[src/rtl/control_sequencer.sv]
// ---------------------------------------------------------------------------
// control_sequencer
//
// Hardwired control unit for a single-bus datapath. Sequences the
// fetch (T0-T2), decode (T3) and execute/writeback (T4-T5) steps of one
// instruction, and parks in HALTED or FAULT until reset.
//
// Ports
//   Clock, Reset_n        : clock, asynchronous active-low reset
//   Run                   : start/continue request (sampled in IDLE and at
//                           the last step of an instruction)
//   Mem_Ready             : memory read data valid this cycle
//   IR_Data[31:0]         : instruction register contents
//                           opcode [31:27], Ra [26:23], Rb [22:19], Rc [18:15]
//   PC_Out/ZLO_Out/MDR_Out: bus-drive selects
//   MAR_In/PC_In/MDR_In/IR_In/Y_In/Z_In : register load enables
//   IncPC, Read           : PC increment and memory read strobes
//   CONTROL[4:0]          : ALU operation code
//   R_Out[15:0], R_In[15:0] : one-hot general register drive / load
//   Busy, Halted, Fault, Illegal : status flags
// ---------------------------------------------------------------------------
module control_sequencer #(
    parameter int READ_TIMEOUT = 15
) (
    input  logic        Clock,
    input  logic        Reset_n,
    input  logic        Run,
    input  logic        Mem_Ready,
    input  logic [31:0] IR_Data,
    output logic        PC_Out,
    output logic        ZLO_Out,
    output logic        MDR_Out,
    output logic        MAR_In,
    output logic        PC_In,
    output logic        MDR_In,
    output logic        IR_In,
    output logic        Y_In,
    output logic        Z_In,
    output logic        IncPC,
    output logic        Read,
    output logic [4:0]  CONTROL,
    output logic [15:0] R_Out,
    output logic [15:0] R_In,
    output logic        Busy,
    output logic        Halted,
    output logic        Fault,
    output logic        Illegal
);

    typedef enum logic [3:0] {
        S_IDLE, S_T0, S_T1, S_T2, S_T3, S_T4, S_T5, S_HALTED, S_FAULT
    } state_t;

    typedef enum logic [1:0] {
        OP_ALU, OP_NOP, OP_HALT, OP_ILLEGAL
    } op_class_t;

    localparam int CNT_W = (READ_TIMEOUT > 0) ? $clog2(READ_TIMEOUT + 1) : 1;
    localparam logic [CNT_W-1:0] TIMEOUT_VAL = CNT_W'(READ_TIMEOUT);

    state_t           r_state;
    logic [CNT_W-1:0] r_wait_cnt;

    logic [4:0] w_opcode;
    logic [3:0] w_ra, w_rb, w_rc;
    op_class_t  w_class;
    logic       w_unused_ir_bits;

    assign w_opcode = IR_Data[31:27];
    assign w_ra     = IR_Data[26:23];
    assign w_rb     = IR_Data[22:19];
    assign w_rc     = IR_Data[18:15];
    // Immediate/unused instruction bits are not needed by the sequencer.
    assign w_unused_ir_bits = ^IR_Data[14:0];

    // NOTE: every signal written in always_comb gets a default first so no
    // path leaves it unassigned, which would otherwise infer a latch.
    always_comb begin
        w_class = OP_ILLEGAL;
        unique case (w_opcode)
            5'b00000, 5'b00001, 5'b00010, 5'b00011, 5'b00100,
            5'b00101, 5'b00110, 5'b00111, 5'b01000: w_class = OP_ALU;
            5'b11010:                               w_class = OP_NOP;
            5'b11100:                               w_class = OP_HALT;
            default:                                w_class = OP_ILLEGAL;
        endcase
    end

    // NOTE: sequential state uses non-blocking assignments so every register
    // samples pre-edge values regardless of statement order.
    always_ff @(posedge Clock or negedge Reset_n) begin
        if (!Reset_n) begin
            r_state    <= S_IDLE;
            r_wait_cnt <= '0;
        end else begin
            unique case (r_state)
                S_IDLE: if (Run) r_state <= S_T0;
                S_T0: begin
                    r_state    <= S_T1;
                    r_wait_cnt <= '0;    // T0 is the only way into T1
                end
                S_T1: begin
                    // Data arriving on the last allowed cycle still wins.
                    if (Mem_Ready)                     r_state <= S_T2;
                    else if (r_wait_cnt == TIMEOUT_VAL) r_state <= S_FAULT;
                    else r_wait_cnt <= r_wait_cnt + CNT_W'(1);
                end
                S_T2: r_state <= S_T3;
                S_T3: begin
                    unique case (w_class)
                        OP_ALU:  r_state <= S_T4;
                        OP_HALT: r_state <= S_HALTED;
                        default: r_state <= Run ? S_T0 : S_IDLE;
                    endcase
                end
                S_T4:     r_state <= S_T5;
                S_T5:     r_state <= Run ? S_T0 : S_IDLE;
                S_HALTED: r_state <= S_HALTED;
                S_FAULT:  r_state <= S_FAULT;
                default:  r_state <= S_IDLE;
            endcase
        end
    end

    // Outputs are a combinational decode of the state register: the T3-T5
    // enables depend on IR_Data, which only holds the new instruction after
    // the T2 edge, so they cannot be registered a cycle early. Reset forces
    // the state to IDLE asynchronously, which drives every output to 0.
    always_comb begin
        PC_Out  = 1'b0;
        ZLO_Out = 1'b0;
        MDR_Out = 1'b0;
        MAR_In  = 1'b0;
        PC_In   = 1'b0;
        MDR_In  = 1'b0;
        IR_In   = 1'b0;
        Y_In    = 1'b0;
        Z_In    = 1'b0;
        IncPC   = 1'b0;
        Read    = 1'b0;
        CONTROL = 5'b00000;
        R_Out   = 16'h0000;
        R_In    = 16'h0000;
        Busy    = 1'b0;
        Halted  = 1'b0;
        Fault   = 1'b0;
        Illegal = 1'b0;
        unique case (r_state)
            S_T0: begin
                Busy   = 1'b1;
                PC_Out = 1'b1;
                MAR_In = 1'b1;
                IncPC  = 1'b1;
                Z_In   = 1'b1;
            end
            S_T1: begin
                Busy    = 1'b1;
                ZLO_Out = 1'b1;
                PC_In   = 1'b1;
                Read    = 1'b1;
                MDR_In  = 1'b1;
            end
            S_T2: begin
                Busy    = 1'b1;
                MDR_Out = 1'b1;
                IR_In   = 1'b1;
            end
            S_T3: begin
                Busy = 1'b1;
                if (w_class == OP_ALU) begin
                    R_Out = 16'h0001 << w_rb;
                    Y_In  = 1'b1;
                end
                Illegal = (w_class == OP_ILLEGAL);
            end
            S_T4: begin
                Busy    = 1'b1;
                R_Out   = 16'h0001 << w_rc;
                CONTROL = w_opcode;
                Z_In    = 1'b1;
            end
            S_T5: begin
                Busy    = 1'b1;
                ZLO_Out = 1'b1;
                R_In    = 16'h0001 << w_ra;
            end
            S_HALTED: Halted = 1'b1;
            S_FAULT:  Fault  = 1'b1;
            default: ;
        endcase
    end

endmodule

[config.mk]
export PLATFORM = asap7
export DESIGN_NAME = control_sequencer
export DESIGN_NICKNAME = d
export VERILOG_FILES = /design/src/rtl/control_sequencer.sv
export SDC_FILE = /design/constraint.sdc
export NUM_CORES = 1
export LEC_CHECK = 0
export BUFFER_PORTS_ARGS = -buffer_cell BUFx2_ASAP7_75t_R
export CAP_MARGIN = 30
export CORE_MARGIN = 2.5
export CORE_UTILIZATION = 30
export CORNER = WC
export CTS_BUF_LIST = BUFx16f_ASAP7_75t_R
export DETAILED_ROUTE_END_ITERATION = 16
export HOLD_SLACK_MARGIN = 8.0
export MAX_ROUTING_LAYER = M5
export PLACE_DENSITY = 0.64
export SYNTH_ARGS = -nofsm -noshare
export SYNTH_HDL_FRONTEND = slang
export SYNTH_SLANG_ARGS = --single-unit
[constraint.sdc]
# times in ps, capacitances in fF
create_clock -name Clock -period 995 [get_ports Clock]
set_input_delay 99.5 -clock Clock [delete_from_list [all_inputs] [get_ports Clock]]
set_output_delay 99.5 -clock Clock [all_outputs]
set_load 2 [all_outputs]
==> results of run 1 <==
==> logic make-up (layout without fill, tap and decap cells) <==
logic type	after synthesis	count (layout)	synth area share [%]
buffers and inverters	49	99	16.88
DFF	8	8	16.56
AOI/OAI and AO/OA	38	38	23.01
and+or+nand+nor	86	86	43.31
other	1	8	0.2389
==> sequential cells by signal (all words and copies together) (netlist names) <==
signal	cells
r_wait_cnt	4
r_state	4
==> worst register-to-register path, stage by stage (launching register included) <==
cell and delay, ps:
DFFASRHQNx1 139, INVx1 75, AND4x1 103, OA21x2 53, OA211x2 38
==> worst min path at each step <==
| stage | start | endpoint | slack [ps] | depth (start not counted) |
|---|---|---|---|---|
| 4_1_cts | Reset_n | r_wait_cnt[2] | 53 | 1 |
| 3_5_place_dp | r_wait_cnt[1] | r_wait_cnt[1] | 98 | 1 |
| 6_report | Reset_n | r_wait_cnt[2] | 53 | 1 |
| 3_3_place_gp | r_wait_cnt[1] | r_wait_cnt[1] | 97 | 1 |
| 2_1_floorplan | Reset_n | r_state[0] | 71 | 0 |
| 5_1_grt | Reset_n | r_wait_cnt[3] | 55 | 1 |
==> power breakdown <==
group | internal [mW] | switching, mW | leakage (nW) | total [mW]
combinational | 0.0209 | 0.0221 | 304 | 0.0434
clock | 0.0162 | 0.00383 | 21.2 | 0.0201
sequential | 0.00980 | 0.00608 | 16.1 | 0.0159
total | 0.0469 | 0.0320 | 341 | 0.0793
==> layer usage <==
layer  GRT usage (%)  vias up
M1                 -      744
M2             8.567      960
M3             6.828      114
M4             2.686       38
M5             2.515        0
M6                 -        0
M7                 -        -
==> final cells by class <==
class / count / area share [%]
multi-input cells: 124 / 49.73
repair buffers: 72 / 21.49
inverters: 24 / 4.299
flip-flops and latches: 8 / 12.42
tie cells: 8 / 1.433
clock buffers: 3 / 3.940
well taps: 56 / 6.687
==> stage by stage <==
step,utilization [%],cells
after global routing,41.83,295
after global placement,40.18,292
after detailed placement,40.18,292
after CTS,41.83,295
after floorplan,-,189
final,41.83,295
==> cell usage in the layout, fill, tap and decap left out, drive strengths merged <==
cell type and count:
NAND2 3, AO22 4, OA21 7, AO21 9, OR4 2, TIEHI 8
OAI21 1, AND5 2, AND2 21, AO32 8, DFFASRHQN 8, OA211 4
AO221 1, AND4 15, OAI22 2, AOI21 2, INV 24, OR5 1
OR3 4, NOR2 9, AND3 29, BUF 75
==> impl_metrics.yaml, run 1 <==
outcome:
  status: "finished clean"
critical_path:
  cp_common_cell: "AND4x1"
  ff2ff_path_depth: 4
  path_cells: "INVx1, AND4x1, AND4x1, AO32x1, BUFx2"
  cpPeakStageDelay_ps: 139
  arrival_ps: 523
  r2r-end: "r_state[0]"
  cp_max_fo: 12
  crit_start: "r_state[2]"
  cpLargestDelayFamily: "simple AND/OR/NAND/NOR gates"
  critical_path_class: "flop to output pin"
  required_ps: 896
  path_buf_inv: 2
  path_depth: 5
  reg2reg_from: "r_state[2]"
  ff2ff_setup_slack_ps: 555
  critPathLaunchType: "flop"
  slowest_stage: "DFFASRHQNx1"
  critPathCaptureType: "output pin"
  endpoint: "R_Out[15]"
global_route:
  grt_pass1_vias: 1704
  grtUsageTotal_pct: 5.396
  overflow: 0
  grt_first_pass_wirelength_um: 884
  grt_max_degree: 16
cells_and_area:
  fillCellCount: 328
  final_area_sq_um: 24.42
  syn_to_final_growth_pct: 33.36
  seqCellArea_sq_um: 3.033
  drive_above_1_share_pct: 45.19
  nNetsFinal: 277
  multi_input_area_sq_um: 12.15
  diodes: 0
routing:
  route.m4.wl_um: 90
  detail-route-antenna-nets: 0
  avgViaCountPerCell: 6.292
  firstDrtPassIters: 3
  totalWireLength_um: 586
  vias: 1856
  drc: 0
  top_layer_used: "M5"
  drt_iter0_drc: 52
  wire_per_inst_um: 1.986
  m2_length_um: 219
  wl_m3_um: 220
die:
  fp.dieArea_sq_um: 164.1
  die_h_um: 12.81
  ios: 88
  coreArea_sq_um: 58.38
  die_w_um: 12.81
  start_util_pct: 31.37
  rows: 28
timing:
  fin_ws_ps: 372.7
  rsz0062_at_grt: "false"
  tightest_slew_ps: 171.7
  finalHoldWorstSlack_ps: 52.97
  hold_violations: 0
  relSlewSlack_pct: 46.35
  tns_ps: 0
  skew_ps: 1.269
  setup_violations: 0
  timing.fmax_ghz: 1.607
  period_share_pct: 62.54
  drv_slew: 0
  finalCriticalPeriod_ps: 622.3
yosys:
  avgSynthCellArea_sq_um: 0.1006
  ys_ff_latch: 8
  ys_warn_count: 1
  ys_seq_area_share_pct: 16.56
  synth_ff_type: "DFFASRHQNx1"
  synth_area_leaders: "DFFASRHQNx1 17%, AND3x1 14%, AND2x2 9.6%"
  synth_top_area_share_pct: 16.56
  synth_cell_types: 26
  yosys.area.top_type: "DFFASRHQNx1"
  synthArstFlopShare_pct: 100.0
  synthTopCellsByCount: "29 x AND3x1, 24 x INVx1, 20 x AND2x2"
  synth_area_sq_um: 18.31
  yosysMostFrequentCell: "AND3x1"
  synth_cells: 182
clock_network:
  clk_pin_slew_ps: 11
  clock_latency_ps: 48
  holdBufCountCts: 0
  cts_buffers: 3
  h-tree-depth: 1
  tritoncts: "done"
  cts_post_setup_buffers_inserted: 0
  clock_sinks: 8
  cts_resized: 0
  clock_path_buffers: 2
  root_buffer: "BUFx16f"
min_path:
  holdCritPathClass: "input port to async pin"
placement:
  dp_slack_ps: 426.0
  post_dp_cell_area_sq_um: 23.46
  buffer_ports.inserted: 72
  hpwl_um: 491.8
  gp_congestion: 0.5420
pwr:
  ir_drop_uv: 945.7
  p_per_area_mw_per_mm2: 3247
  leakage_nw: 341.3
  power_mw: 0.07931
run:
  drv_cap: 0
Power figures use the tool's default switching activity.
==> run 2, diff against run 1 <==
ABC_AREA = 1   (was unset)
clock period = 560 ps   (was 995 ps; I/O delays follow)
==> run 2 against run 1 <==
Non-clock buffer count increased by 3; clock skew decreased by 0.14 ps; final area increased by 23%; critical endpoint is now R_Out[2]; first-iteration DRC count increased by 69%; setup slack got worse by 310 ps; highest routed layer unchanged; clock-buffer cell count unchanged; critical path type unchanged; register-to-register slack got worse by 390 ps; routed wire length increased by 3.9%; sequential share of layout area decreased by 2.3 points; power increased by 120%; clock power increased by 79%.
==> impl_metrics.yaml, run 2 <==
pwr:
  leakage_nw: 386.1
  switchingPower_mw: 0.08230
  p_sw_share_pct: 47.75
  internal_power_mw: 0.08965
  clkPwrFrac_pct: 20.8
  ir_drop_uv: 1945
  p_per_area_mw_per_mm2: 5755
  seq_power_share_pct: 15.6
  comb_power_share_pct: 63.5
timing:
  drv_slew: 0
  tightest_slew_ps: 160.5
  period_share_pct: 88.72
  setup_violations: 0
  skew_ps: 1.129
  relSlewSlack_pct: 49.86
  rsz0062_at_grt: "false"
  finalHoldWorstSlack_ps: 9.637
  timing.fmax_ghz: 2.013
  hold_violations: 0
  finalCriticalPeriod_ps: 496.8
  tns_ps: 0
cells_and_area:
  layout_commonest_cell: "BUFx2"
  drive_above_1_share_pct: 37.77
  layout_common_cells: "74 x BUFx2, 25 x NOR2x1, 25 x OAI21x1, 24 x INVx1, 19 x AND3x1"
  top_regs: "r_state: 4 flops, r_wait_cnt: 4 flops"
  multi_input_area_sq_um: 16.72
  syn_to_final_growth_pct: 31.92
  nNetsFinal: 316
  diodes: 0
  seqCellArea_sq_um: 3.033
  fillCellCount: 403
yosys:
  synth_area_sq_um: 22.70
  yosys.area.top_type: "DFFASRHQNx1"
  synthArstFlopShare_pct: 100.0
  ys_ff_latch: 8
  ys_warn_count: 1
  synth_cell_types: 29
  synth_ff_type: "DFFASRHQNx1"
  ys_seq_area_share_pct: 13.36
  synth_top_area_share_pct: 13.36
  synth_area_leaders: "DFFASRHQNx1 13%, OAI21x1 13%, NAND3x1 13%"
  synthTopCellsByCount: "25 x NOR2x1, 25 x OAI21x1, 24 x INVx1"
  avgSynthCellArea_sq_um: 0.1097
  synth_cells: 207
routing:
  vias: 1958
  totalWireLength_um: 609
  avgViaCountPerCell: 5.759
  firstDrtPassIters: 3
  drt_iter0_drc: 88
  drc: 0
  detail-route-antenna-nets: 0
  wire_per_inst_um: 1.791
global_route:
  grt_first_pass_wirelength_um: 957
  grt_pass1_vias: 1873
  overflow: 0
  grtUsageTotal_pct: 5.019
  grt_max_degree: 22
die:
  coreArea_sq_um: 72.32
  die_w_um: 13.70
  fp.dieArea_sq_um: 187.6
  ios: 88
  start_util_pct: 31.39
  die_h_um: 13.70
  rows: 31
clock_network:
  clock_latency_ps: 48
  clock_sinks: 8
  tritoncts: "done"
  cts_post_setup_buffers_inserted: 0
  h-tree-depth: 1
  cts_buffers: 3
  root_buffer: "BUFx16f"
  cts_resized: 0
  clock_path_buffers: 2
  clk_pin_slew_ps: 11
  holdBufCountCts: 0
critical_path:
  cpPeakStageDelay_ps: 124
  critical_path_class: "flop to output pin"
  path_buf_inv: 2
  cpLargestDelayFamily: "simple AND/OR/NAND/NOR gates"
  arrival_ps: 441
  critPathCaptureType: "output pin"
  reg2reg_from: "r_state[3]"
  critPathLaunchType: "flop"
  ff2ff_setup_slack_ps: 170
  cp_max_fo: 17
  crit_start: "r_state[0]"
  path_cells: "AND2x2, NAND2x2, INVx3, NAND3x2, OAI21x1, BUFx2"
  required_ps: 504
  slowest_stage: "DFFASRHQNx1"
placement:
  gp_congestion: 0.5805
  buffer_ports.inserted: 72
  hpwl_um: 548.1
outcome:
  status: "finished clean"
run:
  drv_cap: 0
min_path:
  holdCritPathClass: "input port to async pin"
run 2: kinds of logic (layout without fill, tap and decap cells):
group	count (synthesis)	after routing	share of synthesized area (%)
AND/OR/NAND/NOR	115	115	54.46
buffers and inverters	46	110	12.78
AO/OA/AOI/OAI	35	35	17.79
flip-flops	8	8	13.36
XOR/XNOR	2	2	1.413
other	1	8	0.1927
run 2: worst register-to-register path, delay by kind of cell (launching register included):
kind | cells | stage delay, ps
simple gates | 4 | 145
flops | 1 | 107
compound gates | 1 | 22
buf+inv | 2 | 83
run 2: power groups by stage:
stage / clock network, mW / registers, mW / logic (mW)
floorplan: 0 / 0.0285 / 0.0890
global placement: 0 / 0.0269 / 0.110
detailed placement: 0 / 0.0271 / 0.111
CTS: 0.0362 / 0.0270 / 0.111
global route: 0.0371 / 0.0273 / 0.117
finish: 0.0359 / 0.0269 / 0.109
run 2: per-layer routing:
metal / GRT usage [%] / vias to the layer above / routed length (um)
M1: - / 823 / -
M2: 7.303 / 992 / 218
M3: 6.835 / 105 / 253
M4: 3.176 / 38 / 97
M5: 1.785 / 0 / 39
M6: - / 0 / 0
M7: - / - / 0
run 2: layout make-up:
class	count	area share [%]
inverters	32	5.307
flip-flops and latches	8	10.13
well taps	62	6.037
repair buffers	75	18.31
tie cells	8	1.168
multi-input cells	152	55.84
clock buffers	3	3.213
run 2: worst paths after layout:
kind                            cells after the start             to
worst max-delay path                                6       R_Out[2]
worst min-delay path                                1     r_state[3]
worst max register to register                      7     r_state[0]
worst min register to register                      1  r_wait_cnt[2]
max in group asynchronous                           1     r_state[2]
min in group Clock                                  5     r_state[0]
run 2: through the flow:
step | setup slack, ps | instances | util (%) | power [mW] | area (sq um)
after floorplan | 153.1 | 214 | - | 0.1175 | 23.01
after global placement | 117.4 | 337 | 40.08 | 0.1373 | 28.99
after detailed placement | 116.3 | 337 | 40.08 | 0.1382 | 28.99
after CTS | 63.19 | 340 | 41.41 | 0.1744 | 29.95
after global routing | 46.42 | 340 | 41.41 | 0.1811 | 29.95
final | 63.18 | 340 | 41.41 | 0.1723 | 29.95
==> run 3, diff against run 2 <==
PLACE_DENSITY = 0.62   (was 0.64)
clock period = 494 ps   (was 560 ps; I/O delays follow)
==> run 3 against run 2 <==
Setup slack lost 31 ps; sequential share of layout area down 0.083 points; cell count rose by 0.88%; final area grew 0.83%; via count decreased by 3.4%; die area stayed put; global-route usage fell by 0.17 points; flip-flop and latch count did not move; utilization rose by 0.34 points; routed wire length shrank 3.4%; register-to-register slack got worse by 54 ps; first-iteration DRC count shrank 77%; largest power group unchanged.
==> impl_metrics.yaml, run 3 (synthesized netlist as in run 2, its figures left out) <==
global_route:
  busiest_layer: "M2"
  grt_pass1_vias: 1839
  use_m3_pct: 6.318
  use_m2_pct: 7.274
  grtUsageTotal_pct: 4.853
  overflow: 0
  grt_max_degree: 22
  grt_first_pass_wirelength_um: 939
  use_m4_pct: 3.362
cells_and_area:
  nNetsFinal: 319
  top_regs: "r_state: 4 flops, r_wait_cnt: 4 flops"
  fillCellCount: 409
  fin_util_pct: 41.75
  syn_to_final_growth_pct: 33.01
  layout_common_cells: "77 x BUFx2, 25 x NOR2x1, 25 x OAI21x1, 24 x INVx1, 19 x AND3x1"
  diodes: 0
  final_area_sq_um: 30.20
  layout_commonest_cell: "BUFx2"
  fin_cells: 343
  drive_above_1_share_pct: 38.43
clock_network:
  cts_resized: 0
  cts_buffers: 3
  clock_latency_ps: 47
  clock_path_buffers: 2
  holdBufCountCts: 1
  clk_pin_slew_ps: 10
  h-tree-depth: 1
  root_buffer: "BUFx16f"
  tritoncts: "done"
  clock_sinks: 8
  cts_post_setup_buffers_inserted: 0
die:
  die_w_um: 13.70
  coreArea_sq_um: 72.32
  rows: 31
  fp.dieArea_sq_um: 187.6
  die_h_um: 13.70
  ios: 88
  start_util_pct: 31.39
routing:
  drt_iter0_drc: 20
  wire_per_inst_um: 1.714
  route.m4.wl_um: 105
  detail-route-antenna-nets: 0
  avgViaCountPerCell: 5.516
  firstDrtPassIters: 2
  totalWireLength_um: 588
  vias: 1892
  m2_length_um: 221
  wl_m3_um: 229
  drc: 0
critical_path:
  required_ps: 445
  critical_path_class: "flop to output pin"
  arrival_ps: 413
  crit_start: "r_state[3]"
  critPathCaptureType: "output pin"
  reg2reg_from: "r_state[3]"
  cp_max_fo: 17
  critPathLaunchType: "flop"
timing:
  timing.fmax_ghz: 2.164
  rsz0062_at_grt: "false"
  setup_violations: 0
  period_share_pct: 93.56
  tns_ps: 0
  hold_violations: 0
  skew_ps: 1.078
  drv_slew: 0
  finalCriticalPeriod_ps: 462.2
  tightest_slew_ps: 158.9
  relSlewSlack_pct: 50.34
pwr:
  leakage_nw: 390.9
  ir_drop_uv: 2119
  p_per_area_mw_per_mm2: 6479
outcome:
  status: "finished clean"
run:
  drv_cap: 0
placement:
  gp_congestion: 0.5764
  hpwl_um: 542.8
  buffer_ports.inserted: 72
  dp.cells: 339
  post_dp_cell_area_sq_um: 29.16
min_path:
  holdCritPathClass: "input port to async pin"
==> run 3: cell types whose count changed in the layout (fill, tap and decap cells not counted), sizes merged <==
cell  delta
BUF      +3
==> run 3: power by group <==
part           switching [mW]  internal, mW
Combinational          0.0781        0.0490
Clock                 0.00736        0.0326
Sequential            0.00647        0.0216
Total                  0.0920         0.103
==> run 3: worst max-delay path: stages, from the launching register on <==
cell	delay, ps
DFFASRHQNx1	104
INVx4	25
NOR2x2	28
NAND2x2	35
INVx3	19
NAND3x2	76
OAI21x1	33
BUFx2	42
==> run 3: layer usage <==
metal / share of wire [%] / vias to the layer above
M1: - / 829
M2: 38 / 929
M4: 18 / 30
M3: 39 / 104
M6: 0 / 0
M7: 0 / -
M5: 5.3 / 0
==> run 3: cell type report <==
class                           instances  area (sq um)  area share [%]
Inverter                               32         1.589           5.263
Tie cell                                8        0.3499           1.159
Timing Repair Buffer                   78         5.730           18.98
Tap cell                               62         1.808           5.987
Clock buffer                            3        0.9623           3.187
Multi-Input combinational cell        152         16.72           55.38
Sequential cell                         8         3.033           10.04
==> run 3: path summary, 6_finish.rpt <==
| kind | slack, ps | depth (start not counted) | to |
|---|---|---|---|
| min in group Clock | 70 | 5 | r_state[0] |
| min reg2reg | 93 | 1 | r_wait_cnt[2] |
| max | 32 | 7 | R_Out[4] |
| max in group asynchronous | 453 | 2 | r_state[1] |
| min | 26 | 2 | r_wait_cnt[2] |
| max reg2reg | 115 | 7 | r_state[0] |
==> run 3: per-stage QoR <==
| step | hold slack, ps | setup WS, ps | total power, mW |
|---|---|---|---|
| 5_1_grt | 28.60 | 14.18 | 0.2059 |
| 3_5_place_dp | 52.63 | 81.40 | 0.1580 |
| 3_3_place_gp | 52.59 | 81.66 | 0.1576 |
| 2_1_floorplan | 21.15 | 93.71 | 0.1332 |
| 6_report | 26.09 | 31.81 | 0.1956 |
| 4_1_cts | 26.38 | 28.56 | 0.1986 |
